`src/rtl/fifo_rd_stream_adapter.sv`:
```
// Drains a synchronous FIFO into a valid/ready stream through a 3-entry buffer; fifo_rd_en -> m_valid is 2 cycles.
// m_ready low fills the buffer and then stops reads; STREAM_STATS_EN adds word_count and a sticky err_underflow.
module fifo_rd_stream_adapter #(
  parameter int FIFO_WIDTH = 16,
  parameter int PKT_LEN    = 8
`ifdef STREAM_STATS_EN
  ,
  parameter int CNT_WIDTH  = 16
`endif
) (
  input  logic                  clk,
  input  logic                  rst,
  input  logic                  en,
  input  logic                  fifo_empty,
  input  logic                  fifo_underflow,
  input  logic [FIFO_WIDTH-1:0] fifo_data_out,
  output logic                  fifo_rd_en,
  output logic                  m_valid,
  input  logic                  m_ready,
  output logic [FIFO_WIDTH-1:0] m_data,
  output logic                  m_last
`ifdef STREAM_STATS_EN
  ,
  output logic [CNT_WIDTH-1:0]  word_count,
  output logic                  err_underflow
`endif
);

  localparam int BW = (PKT_LEN > 1) ? $clog2(PKT_LEN) : 1;
  localparam logic [BW-1:0] BEAT_LAST = BW'(PKT_LEN - 1);

  logic [FIFO_WIDTH-1:0] mem_q [3];
  logic [1:0]            head_q, head_d;
  logic [1:0]            tail_q, tail_d;
  logic [1:0]            occ_q, occ_d;
  logic                  inflight_q;
  logic [BW-1:0]         beat_q, beat_d;
  logic [2:0]            occ_sum;
  logic                  capture;
  logic                  xfer;

  function automatic logic [1:0] ptr_inc(input logic [1:0] p);
    return (p == 2'd2) ? 2'd0 : p + 2'd1;
  endfunction

  // Space is judged on occupancy plus the read already in flight, so the
  // buffer never overflows and m_ready has no path to fifo_rd_en.
  always_comb begin
    occ_sum    = {1'b0, occ_q} + {2'b00, inflight_q};
    fifo_rd_en = !rst && en && !fifo_empty && (occ_sum < 3'd3);
    capture    = inflight_q && !fifo_underflow;
    m_valid    = (occ_q != 2'd0);
    xfer       = m_valid && m_ready;
    m_data     = mem_q[head_q];
    m_last     = m_valid && (beat_q == BEAT_LAST);

    occ_d  = occ_q;
    head_d = head_q;
    tail_d = tail_q;
    beat_d = beat_q;
    if (capture && !xfer) begin
      occ_d = occ_q + 2'd1;
    end else if (!capture && xfer) begin
      occ_d = occ_q - 2'd1;
    end
    if (capture) begin
      tail_d = ptr_inc(tail_q);
    end
    if (xfer) begin
      head_d = ptr_inc(head_q);
      beat_d = (beat_q == BEAT_LAST) ? '0 : beat_q + BW'(1);
    end
  end

  always_ff @(posedge clk or posedge rst) begin
    if (rst) begin
      mem_q[0]   <= '0;
      mem_q[1]   <= '0;
      mem_q[2]   <= '0;
      head_q     <= 2'd0;
      tail_q     <= 2'd0;
      occ_q      <= 2'd0;
      inflight_q <= 1'b0;
      beat_q     <= '0;
    end else begin
      if (capture) begin
        mem_q[tail_q] <= fifo_data_out;
      end
      head_q     <= head_d;
      tail_q     <= tail_d;
      occ_q      <= occ_d;
      inflight_q <= fifo_rd_en;
      beat_q     <= beat_d;
    end
  end

`ifdef STREAM_STATS_EN
  logic [CNT_WIDTH-1:0] word_count_q;
  logic                 err_q;

  always_ff @(posedge clk or posedge rst) begin
    if (rst) begin
      word_count_q <= '0;
      err_q        <= 1'b0;
    end else begin
      if (xfer) begin
        word_count_q <= word_count_q + CNT_WIDTH'(1);
      end
      if (inflight_q && fifo_underflow) begin
        err_q <= 1'b1;
      end
    end
  end

  assign word_count    = word_count_q;
  assign err_underflow = err_q;
`endif

endmodule

```
`config.mk`:
```
export PLATFORM = ihp-sg13g2
export DESIGN_NAME = fifo_rd_stream_adapter
export DESIGN_NICKNAME = d
export VERILOG_FILES = /design/src/rtl/fifo_rd_stream_adapter.sv
export SDC_FILE = /design/constraint.sdc
export NUM_CORES = 1
export LEC_CHECK = 0
export BUFFER_PORTS_ARGS = -buffer_cell sg13g2_buf_2
export CAP_MARGIN = 10
export CORE_MARGIN = 20
export CORE_UTILIZATION = 45
export CTS_BUF_LIST = sg13g2_buf_4
export DETAILED_ROUTE_END_ITERATION = 7
export GPL_TIMING_DRIVEN = 1
export PLACE_DENSITY_LB_ADDON = 0.2
export SLEW_MARGIN = 20
export SYNTH_ARGS = -nofsm -noshare
export SYNTH_HDL_FRONTEND = slang
export SYNTH_SLANG_ARGS = --single-unit
```
`constraint.sdc`:
```
create_clock -name clk -period 1.94 [get_ports clk]
set_clock_uncertainty 0.05 [all_clocks]
set_input_delay 0.194 -clock clk [delete_from_list [all_inputs] [get_ports clk]]
set_output_delay 0.194 -clock clk [all_outputs]
set_load 0.01 [all_outputs]
```
# Word level (Yosys, flattened, before mapping)
# Cells that the tools add are included.
# Widths: inputs -> output; s select.
word_totals:
  reg_bits: 58
  latch_bits: 0
  ram_bits: 0
  rom_bits: 0
  in_bits: 22
  out_inout_bits: 19
  elab_cells: 50
  mem_count: 0
classes:
  add_sub_neg: 6
  multipliers: 0
  div: 0
  magnitude_cmp: 4
  eq_ne: 3
  shifts: 0
  mux: 11
  bitwise: 2
  n_reduce_logical: 16
ops:
  columns: ["op", "count"]
  rows:
  - ["$bwmux 48", 1]
  - ["$mux 16", 3]
  - ["$bmux 16 s2", 1]
  - ["$demux 16 s2", 1]
  - ["$logic_and 1x1->1", 9]
  - ["$mux 2", 4]
  - ["$add 2x1->2 const B", 3]
  - ["$ge 3x3->1 const B", 2]
  - ["$not 2->3", 2]
  - ["$logic_not 1->1", 5]
  - ["$eq 2x2->1 const B", 2]
  - ["$reduce_bool 2->1", 2]
  - ["$add 2x1->3", 1]
  - ["$add 3x1->3 const B", 1]
  - ["$eq 3x3->1 const B", 1]
  - ["$lt 3x1->1 const B", 1]
  - ["$lt 3x2->1 const B", 1]
  - ["$mux 3", 1]
  - ["$sub 2x1->2 const B", 1]

# Depth between registers and ports, before layout
# Gate-level depths: netlist of run 1.
depth:
  depth_word: 6
  mapped_depth: 5
  ltp_nobuf: 3

# Worst setup path after synthesis of run 1
# No wires, ideal clock.
synth_timing:
  kind: "in2reg"
  from: "input port fifo_underflow"
  to: "register mem_q[0] (netlist bit)"
  setup_ps: 122
  t_arrival_ps: 830
  t_required_ps: 1768
  path_slack_ps: 938
  cell_stages: 4
  n_path_buf: 1
  cell_sequence: "nand2b_2 -> nor3_2 -> buf_8 -> mux2_1"
synth_via:
  elab_chain_cells: 2
synth_lines:
  columns: ["item", "line_no", "text"]
  rows:
  - ["start, declared", "15", "input logic fifo_underflow,"]
  - ["$logic_not 1->1", "51", "capture = inflight_q && !fifo_underflow;"]
  - ["$logic_and 1x1->1", "51", null]
  - ["end signal, assigned by index", "87", "mem_q[tail_q] <= fifo_data_out;"]
  - ["end, declared", "32", "logic [FIFO_WIDTH-1:0] mem_q [3];"]
# Every way passes these cells.
# A chain may end at the register's enable or synchronous reset.

# Worst setup path after layout of run 1
layout_timing:
  from: "register head_q[1]"
  to: "output port m_data[0]"
layout_via:
  elab_chain_cells: 4
layout_lines:
  columns: ["item", "line_no", "text"]
  rows:
  - ["start, declared", "33", "logic [1:0] head_q, head_d;"]
  - ["start signal, assigned", "80", "head_q <= 2'd0;"]
  - ["start signal, assigned", "89", "head_q <= head_d;"]
  - ["$not 2->3 (not written as such)", "54", "m_data = mem_q[head_q];"]
  - ["$bmux 16 s2", "54", null]
  - ["$mux 16 (not written as such) (2 in series)", "54", null]
  - ["end, declared", "20", "output logic [FIFO_WIDTH-1:0] m_data,"]
# Every way passes these cells. The select of a mux whose other input is x is not followed.

==> impl_metrics.py, run 1 <==
metrics = {
    "status": {
        "status": "complete, but fails checks",
        "violations": "fanout limit",
    },
    "drt": {
        "ant_nets": 0,
        "drtIter0Drc": 67,
        "dr_total_vias": 1736,
        "drc_errors": 0,
        "avgRoutedWirePerCell_um": 25.7,
        "dr.pass1.iters": 4,
        "drt-total-wl_um": 7560,
        "avgViaCountPerCell": 5.90,
    },
    "place": {
        "io_buffers": 40,
        "hpwl_um": 5730,
        "routabilityCongestion": 0.509,
    },
    "worst_setup_path": {
        "max_stage_delay_ns": 0.21,
        "crit_top_cell": "buf_1",
        "r2r_end": "mem_q[33]",
        "crit_path_top_delay_cell": "dfrbpq_1",
        "critical-path-top-delay-family": "buffers and inverters",
        "r2r_slack_ns": 0.66,
        "r2r-start": "inflight_q",
        "cp-start-kind": "flop",
        "rr_worst_depth": 4,
        "critPathBufInv": 4,
        "cp.arrival_ns": 1.27,
        "crit_type": "reg -> out",
        "crit_path_end_kind": "output port",
        "crit_fanout": 8,
        "crit_chain": "buf_1, buf_1, buf_1, nor2b_1, a21oi_1, o21ai_1, buf_2",
        "required_ns": 1.70,
    },
    "layout": {
        "diodes": 0,
        "nets": 312,
        "area_growth_syn_to_layout_pct": 14.0,
        "post-route-util_pct": 54.3,
        "nFillCells": 554,
        "drive_above_1_share_pct": 21.1,
    },
    "clocking": {
        "clk_latency_ns": 0.28,
        "cts_tree": "done",
        "cts_root_buffer": "buf_4",
        "cts_setup_buffers": 0,
        "cts_sinks": 58,
        "postCtsHoldBufs": 0,
        "clk_pin_slew_worst_paths_ns": 0.04,
        "clockBufferDepth": 2,
        "cts_resized": 0,
        "h-tree-depth": 4,
        "numCtsBuffers": 17,
    },
    "floorplanning": {
        "fp.dieW_um": 144,
        "die_area_um2": 20600,
        "die_height_um": 144,
        "start_util_pct": 47.7,
        "row_count": 26,
        "ios": 41,
        "core_area_um2": 10100,
        "taps": 0,
    },
    "global_route": {
        "grt_pass1_wl_um": 11900,
        "antenna_found_initial": 0,
        "gr-usage-all-layers_pct": 5.42,
        "overflow": 0,
        "first_global_vias": 1921,
        "grt_max_degree": 17,
    },
    "synthesis": {
        "synth_cells": 218,
        "ys_ff_latch": 58,
        "synth_area_um2": 4840,
        "yosysWarnings": 1,
        "synth.distinct_cells": 26,
        "syn_avg_cell_area_um2": 22.2,
        "syn-num-nets": 240,
        "seq_area_frac_synth_pct": 58.7,
    },
    "timing": {
        "finalSetupViolCount": 0,
        "finalCriticalPeriod_ns": 1.51,
        "rsz0062_at_grt": "no",
        "tightest_slew_ns": 0.340,
        "fmax_mhz": 661,
        "setup-tns-final_ns": 0,
        "drv_fanout": 1,
        "slew_violations": 0,
        "finalCritPeriodShare_pct": 78.0,
        "slew_headroom_pct": 86.4,
        "hold_viol": 0,
    },
    "power_and_ir_drop": {
        "p_leak_nw": 321,
        "power_mw": 4.03,
        "power.density_nw_per_um2": 731,
        "vdd.ir_drop.worst_mv": 5.39,
    },
    "min_path": {
        "whs_endpoint": "inflight_q",
        "whs_path_depth": 2,
        "hp-class": "in -> reg",
        "holdCritStartpoint": "en",
    },
    "job": {
        "max_cap_viol_count": 0,
    },
}
-- worst max-delay path by stage --
stage | from | end | slack, ns | depth (start not counted)
after global placement | fifo_underflow | mem_q[39] | 0.67 | 5
after CTS | head_q[1] | m_data[0] | 0.40 | 7
after detailed placement | fifo_underflow | mem_q[32] | 0.67 | 5
after floorplan | rst | beat_q[0] | 0.47 | 1
final | head_q[1] | m_data[0] | 0.43 | 7
after global routing | head_q[1] | m_data[0] | 0.27 | 7
-- synth_stat cells (all sizes together) --
library cell / count / area share (%)
dfrbpq: 58 / 59
mux2: 50 / 19
o21ai: 21 / 3.9
nor2b: 18 / 3.5
a21oi: 17 / 3.2
buf: 13 / 3.3
nand2: 9 / 1.4
nand3b: 8 / 2.1
inv: 5 / 0.56
xnor2: 4 / 1.2
nand3: 3 / 0.56
nor2: 2 / 0.30
nor3: 2 / 0.53
a21o: 1 / 0.26
a221oi: 1 / 0.30
and2: 1 / 0.19
and3: 1 / 0.26
and4: 1 / 0.30
nand2b: 1 / 0.30
nand4: 1 / 0.23
or2: 1 / 0.19
-- sequential cells by signal, summed over array words and instances, names as in the netlist --
signal / flops
tail_q: 2
beat_q: 3
mem_q: 48
head_q: 2
inflight_q: 1
occ_q: 2
-- power breakdown --
part,internal [mW],switching (mW)
Sequential,2.28,0.164
Combinational,0.540,0.434
Clock,0.327,0.280
Total,3.15,0.878
-- cell type report --
cell class	count	area (um2)	area share (%)
inverters	5	27.2	0.494
clock inverters	6	32.7	0.592
clock buffers	17	247	4.48
multi-input cells	142	1810	32.8
repair buffers	66	555	10.1
flip-flops and latches	58	2840	51.5
-- per-layer routing --
metal / track usage (%) / up-vias / wire length [um]
Metal1: - / 966 / -
Metal2: 12.9 / 747 / 4080
Metal3: 9.18 / 23 / 3410
Metal4: 0 / 0 / 73
Metal5: 0 / - / 0
-- placed cells by master, fill, tap and decap left out, drive strengths merged --
cell type	netlist	routed
xnor2	4	4
buf	13	83
nand2b	1	1
nand3b	8	8
dfrbpq	58	58
and4	1	1
and2	1	1
or2	1	1
nor2	2	2
nand3	3	3
a21oi	17	17
a21o	1	1
nand4	1	1
mux2	50	50
o21ai	21	21
and3	1	1
nor2b	18	18
inv	5	11
a221oi	1	1
nand2	9	9
nor3	2	2
-- through the flow --
step	area, um2	instances	worst slack (ns)	hold WS (ns)
floorplan	4840	218	0.471	0.209
global placement	5230	271	0.673	0.221
detailed placement	5230	271	0.666	0.232
CTS	5510	294	0.400	0.0154
global route	5510	294	0.268	0.00469
finish	5510	294	0.427	0.0284
-- logic make-up after synthesis --
| kind of cell | after synthesis | synth area share, % |
|---|---|---|
| DFF | 58 | 58.7 |
| and+or+nand+nor | 48 | 9.75 |
| AOI/OAI and AO/OA | 40 | 7.69 |
| buffers and inverters | 18 | 3.86 |
| muxes | 50 | 18.8 |
| xor gates and xnor gates | 4 | 1.20 |
(Power assumes the default switching activity.)
==> inputs of run 2 (changes only) <==
--- a/config.mk
+++ b/config.mk
@@ -5,6 +5,7 @@
 export SDC_FILE = /design/constraint.sdc
 export NUM_CORES = 1
 export LEC_CHECK = 0
+export ABC_AREA = 1
 export BUFFER_PORTS_ARGS = -buffer_cell sg13g2_buf_2
 export CAP_MARGIN = 10
 export CORE_MARGIN = 20
==> constraint.sdc (replaced) <==
create_clock -name clk -period 1.5 [get_ports clk]
set_clock_uncertainty 0.05 [all_clocks]
set_input_delay 0.15 -clock clk [delete_from_list [all_inputs] [get_ports clk]]
set_output_delay 0.15 -clock clk [all_outputs]
set_load 0.01 [all_outputs]
==> run 2 against run 1 <==
  * The flow still finishes with violations (fanout limit)
  * Synthesized cell count up 36%
  * Non-clock buffer count increased by 7
  * Count of clock-buffer cells in the layout unchanged
  * Largest cell class unchanged
==> impl_metrics.py, run 2 <==
metrics = {
    "status": {
        "status": "complete, but fails checks",
        "violations": "fanout limit",
    },
    "synthesis": {
        "syn_avg_cell_area_um2": 16.5,
        "yosysWarnings": 1,
        "synth.distinct_cells": 19,
        "ys_ff_latch": 58,
        "seq_area_frac_synth_pct": 58.1,
        "synthMostInstantiatedCell": "nand2_1",
        "synth_commonest_cells": "nand2_1, dfrbpq_1, o21ai_1, inv_1, nand3_1",
        "synth_cells": 297,
        "synth_area_um2": 4890,
        "synth_ff_type": "dfrbpq_1",
        "ys_top_cells_by_area": "dfrbpq_1, nand2_1, o21ai_1",
        "syn-num-nets": 319,
        "synth_top_area_cell": "dfrbpq_1",
        "synth.top_cell.area_share_pct": 58.1,
    },
    "worst_setup_path": {
        "critPathBufInv": 2,
        "cp-start-kind": "flop",
        "rr_worst_depth": 6,
        "max_stage_delay_ns": 0.24,
        "critical-path-top-delay-family": "simple AND/OR/NAND/NOR gates",
        "crit_path_end_kind": "output port",
        "cp.arrival_ns": 1.16,
        "r2r_end": "mem_q[21]",
        "crit_type": "reg -> out",
        "crit_chain": "nor2_2, buf_1, nand2_1, nand3_1, buf_2",
        "crit_fanout": 8,
        "cp.depth": 5,
        "required_ns": 1.30,
        "r2r-start": "inflight_q",
        "crit_path_top_delay_cell": "buf_1",
        "r2r_slack_ns": 0.31,
    },
    "power_and_ir_drop": {
        "power.density_nw_per_um2": 916,
        "p_leak_nw": 317,
        "power_mw": 5.05,
        "vdd.ir_drop.worst_mv": 24.3,
    },
    "layout": {
        "top_regs": "mem_q x48, beat_q x3",
        "area_growth_syn_to_layout_pct": 12.7,
        "regMostFlops": "mem_q",
        "fin_area_um2": 5510,
        "instances_no_fill": 378,
        "multi_input_area_um2": 1600,
        "layout.area.seq_um2": 2840,
        "nFillCells": 592,
        "largest_reg_flops": 48,
        "layout_commonest_cell": "nand2_1",
        "final_cell_mix": "nand2_1, dfrbpq_1, o21ai_1, buf_2, inv_1",
        "drive_above_1_share_pct": 17.2,
        "diodes": 0,
        "nets": 396,
    },
    "floorplanning": {
        "die_height_um": 144,
        "row_count": 26,
        "fp.dieW_um": 144,
        "taps": 0,
        "die_area_um2": 20800,
        "core_area_um2": 10200,
        "start_util_pct": 48.0,
        "ios": 41,
    },
    "timing": {
        "fmax_mhz": 737,
        "rsz0062_at_grt": "no",
        "finalSetupViolCount": 0,
        "slew_headroom_pct": 87.9,
        "drv_fanout": 1,
        "setup_ws_ns": 0.143,
        "setup-tns-final_ns": 0,
        "finalCritPeriodShare_pct": 90.5,
        "hold_viol": 0,
        "tightest_slew_ns": 0.303,
        "finalCriticalPeriod_ns": 1.36,
        "slew_violations": 0,
    },
    "clocking": {
        "clockBufferDepth": 2,
        "h-tree-depth": 4,
        "cts_sinks": 58,
        "cts_root_buffer": "buf_4",
        "clk_latency_ns": 0.28,
        "cts_setup_buffers": 0,
        "cts_tree": "done",
        "clk_pin_slew_worst_paths_ns": 0.04,
        "numCtsBuffers": 17,
    },
    "drt": {
        "dr.pass1.iters": 4,
        "ant_nets": 0,
        "drt-metal2-wl_um": 4530,
        "avgViaCountPerCell": 5.62,
        "drt-total-wl_um": 8400,
        "drc_errors": 0,
        "dr_total_vias": 2125,
        "avgRoutedWirePerCell_um": 22.2,
        "wl_metal4_um": 180,
        "drtIter0Drc": 88,
        "metal3_length_um": 3690,
    },
    "place": {
        "post_dp_cell_area_um2": 5200,
        "place_ws_ns": 0.307,
        "io_buffers": 40,
        "routabilityCongestion": 0.508,
        "dp_cells": 353,
        "hpwl_um": 6380,
    },
    "min_path": {
        "whs_path_depth": 3,
        "hp-class": "in -> reg",
        "holdCritStartpoint": "fifo_data_out[1]",
        "whs_endpoint": "mem_q[33]",
    },
    "global_route": {
        "gr-usage-all-layers_pct": 5.79,
        "overflow": 0,
        "grt_max_degree": 17,
        "first_global_vias": 2180,
        "antenna_found_initial": 0,
        "grt_pass1_wl_um": 13400,
    },
    "job": {
        "max_cap_viol_count": 0,
    },
}
-- run 2: changes by cell type in the layout (fill, tap and decap cells not counted), moves of 2 or more --
cell / change
nor2b_1: -16
nand2_1: +94
nand3b_1: -8
buf_1: +6
nand3_1: +17
a21oi_1: -15
inv_1: +23
o21ai_1: +34
dlygate4sd3_1: +2
nor2_2: +4
mux2_1: -50
a22oi_1: +3
xnor2_1: -3
-- run 2: logic make-up after synthesis --
kind of cell,Yosys count,synth area share (%)
and+or+nand+nor,132,20.8
DFF,58,58.1
AOI/OAI and AO/OA,60,11.2
xor gates and xnor gates,2,0.594
buffers and inverters,45,9.21
-- run 2: area by class of cell --
| class | instances | share of cell area [%] |
|---|---|---|
| clock buffer | 17 | 4.48 |
| inverter | 30 | 3.10 |
| clock inverter | 6 | 0.593 |
| timing repair buffer | 73 | 11.3 |
| sequential | 58 | 51.6 |
| multi-input combinational | 194 | 29.0 |
-- run 2: how the worst max path moves through the flow --
stage / slack [ns] / start / endpoint
finish: 0.14 / head_q[0] / m_data[7]
floorplan: 0.39 / rst / inflight_q
CTS: 0.1 / head_q[0] / m_data[7]
global placement: 0.39 / fifo_underflow / mem_q[16]
detailed placement: 0.31 / inflight_q / mem_q[21]
global route: 0.02 / head_q[0] / m_data[10]
-- run 2: what timing repair did --
action                    CTS  global route
gates resized for setup     0             0
hold endpoints to repair    1             0
hold buffers                2             0
-- run 2: stage by stage --
stage,utilization [%],hold WS [ns]
floorplan,-,0.189
global placement,51.0,0.227
detailed placement,51.0,0.230
CTS,54.1,0.0227
global route,54.1,0.0188
finish,54.1,0.0345
-- run 2: where the power goes --
group          total [mW]  switching, mW  internal (mW)
logic                1.11          0.639          0.474
registers            3.15          0.221           2.93
clock network       0.784          0.361          0.422
total                5.05           1.22           3.82
-- run 2: worst min-delay path, stage by stage --
cell and delay, ns:
buf_2 0.06, inv_1 0.05, o21ai_1 0.06
-- run 2: layer usage --
metal / up-vias / GRT usage [%] / share of wire, %
Metal1: 1150 / - / -
Metal5: - / 0 / 0
Metal3: 36 / 9.09 / 44
Metal4: 0 / 0.153 / 2.1
Metal2: 939 / 14.6 / 54
==> inputs of run 3 (changes only) <==
--- a/config.mk
+++ b/config.mk
@@ -6,10 +6,11 @@
 export NUM_CORES = 1
 export LEC_CHECK = 0
 export ABC_AREA = 1
+export ABC_CLOCK_PERIOD_IN_PS = 1500
 export BUFFER_PORTS_ARGS = -buffer_cell sg13g2_buf_2
 export CAP_MARGIN = 10
 export CORE_MARGIN = 20
-export CORE_UTILIZATION = 45
+export CORE_UTILIZATION = 58
 export CTS_BUF_LIST = sg13g2_buf_4
 export DETAILED_ROUTE_END_ITERATION = 7
 export GPL_TIMING_DRIVEN = 1
==> run 3 against run 2 <==
  * The flow still finishes with violations (fanout limit)
  * Fmax grew 0.21%
  * Flip-flop and latch count unchanged
  * First-iteration DRC count is 24% higher
  * Die area shrank 16%
==> impl_metrics.py, run 3 (synthesis gave the netlist of run 2 again) <==
metrics = {
    "status": {
        "status": "complete, but fails checks",
        "violations": "fanout limit",
    },
    "drt": {
        "drc_errors": 0,
        "dr.pass1.iters": 4,
        "avgRoutedWirePerCell_um": 22.7,
        "ant_nets": 0,
        "avgViaCountPerCell": 5.71,
        "dr_total_vias": 2171,
        "drtIter0Drc": 109,
        "drt-total-wl_um": 8620,
    },
    "layout": {
        "multi_input_area_um2": 1600,
        "diodes": 0,
        "top_regs": "mem_q x48, beat_q x3",
        "regMostFlops": "mem_q",
        "final_cell_mix": "nand2_1, dfrbpq_1, o21ai_1, buf_2, inv_1",
        "nets": 398,
        "instances_no_fill": 380,
        "layout.area.seq_um2": 2840,
        "layout_commonest_cell": "nand2_1",
        "drive_above_1_share_pct": 19.5,
        "nFillCells": 389,
        "largest_reg_flops": 48,
        "area_growth_syn_to_layout_pct": 13.9,
    },
    "clocking": {
        "clockBufferDepth": 2,
        "cts_tree": "done",
        "h-tree-depth": 4,
        "cts_root_buffer": "buf_4",
        "cts_setup_buffers": 0,
        "cts_sinks": 58,
        "clk_pin_slew_worst_paths_ns": 0.04,
        "numCtsBuffers": 17,
        "clk_latency_ns": 0.28,
    },
    "global_route": {
        "grt_pass1_wl_um": 14000,
        "antenna_found_initial": 0,
        "first_global_vias": 2240,
        "grt_max_degree": 17,
        "overflow": 0,
        "gr-usage-all-layers_pct": 7.30,
    },
    "timing": {
        "fmax_mhz": 738,
        "drv_fanout": 1,
        "tightest_slew_ns": 0.263,
        "slew_violations": 0,
        "setup-tns-final_ns": 0,
        "finalCritPeriodShare_pct": 90.3,
        "hold_viol": 0,
        "finalCriticalPeriod_ns": 1.35,
        "hold_ws_ns": 0.0318,
        "finalSetupViolCount": 0,
        "slew_headroom_pct": 89.5,
        "rsz0062_at_grt": "no",
    },
    "power_and_ir_drop": {
        "p_leak_nw": 178,
        "power_mw": 5.09,
        "power.density_nw_per_um2": 914,
        "vdd.ir_drop.worst_mv": 7.99,
    },
    "worst_setup_path": {
        "r2r-start": "inflight_q",
        "r2r_slack_ns": 0.31,
        "cp-start-kind": "flop",
        "required_ns": 1.30,
        "crit_type": "reg -> out",
        "r2r_end": "mem_q[16]",
        "cp.arrival_ns": 1.15,
        "crit_path_end_kind": "output port",
        "rr_worst_depth": 6,
        "crit_fanout": 8,
    },
    "floorplanning": {
        "start_util_pct": 61.6,
        "core_area_um2": 7930,
        "row_count": 23,
        "ios": 41,
        "die_area_um2": 17400,
        "die_height_um": 132,
        "taps": 0,
        "fp.dieW_um": 132,
    },
    "place": {
        "routabilityCongestion": 0.491,
        "hpwl_um": 6500,
        "dp_cells": 355,
        "io_buffers": 40,
    },
    "min_path": {
        "hp-class": "in -> reg",
        "holdCritStartpoint": "fifo_data_out[2]",
        "whs_endpoint": "mem_q[2]",
        "whs_path_depth": 3,
    },
    "job": {
        "max_cap_viol_count": 0,
    },
}
run 3: how the worst max path moves through the flow:
stage | endpoint | startpoint | depth (start not counted) | slack (ns)
final | m_data[6] | head_q[1] | 6 | 0.15
after global routing | m_data[8] | head_q[0] | 6 | 0.03
after global placement | mem_q[32] | fifo_underflow | 6 | 0.38
after floorplan | inflight_q | rst | 3 | 0.39
after detailed placement | mem_q[16] | inflight_q | 6 | 0.33
after CTS | m_data[6] | head_q[1] | 6 | 0.13
run 3: area by class of cell:
class                      instances  share of cell area, %
sequential                        58                   51.0
multi-input combinational        194                   28.7
timing repair buffer              75                   12.2
clock buffer                      17                   4.43
inverter                          30                   3.06
clock inverter                     6                  0.587
run 3: what timing repair did:
item | in CTS | in global routing
resized for setup | 0 | 0
hold buffers | 2 | 0
setup endpoints to repair | 0 | 0
endpoints found under the hold margin | 1 | 0
run 3: where the power goes:
| part | switching (mW) | internal, mW | total [mW] |
|---|---|---|---|
| registers | 0.215 | 2.93 | 3.14 |
| logic | 0.662 | 0.489 | 1.15 |
| clock network | 0.375 | 0.423 | 0.798 |
run 3: critical path, stage by stage (launching register included):
cell	delay, ns
dfrbpq_1	0.21
inv_1	0.06
nor2_2	0.13
buf_1	0.21
nand2_1	0.10
nand3_1	0.06
buf_2	0.09
run 3: metal layers:
layer / vias up / wire length [um] / track usage (%) / part of all wire (%)
Metal4: 0 / 149 / 0 / 1.7
Metal2: 986 / 4870 / 19.5 / 57
Metal1: 1158 / - / - / -
Metal3: 27 / 3600 / 10.8 / 42
Metal5: - / 0 / 0 / 0
run 3: through the flow:
step / utilization, % / cell area, um2 / worst slack (ns)
floorplan: - / 4890 / 0.389
global placement: 66.3 / 5260 / 0.375
detailed placement: 66.3 / 5260 / 0.326
CTS: 70.2 / 5570 / 0.126
global route: 70.2 / 5570 / 0.0319
finish: 70.2 / 5570 / 0.146
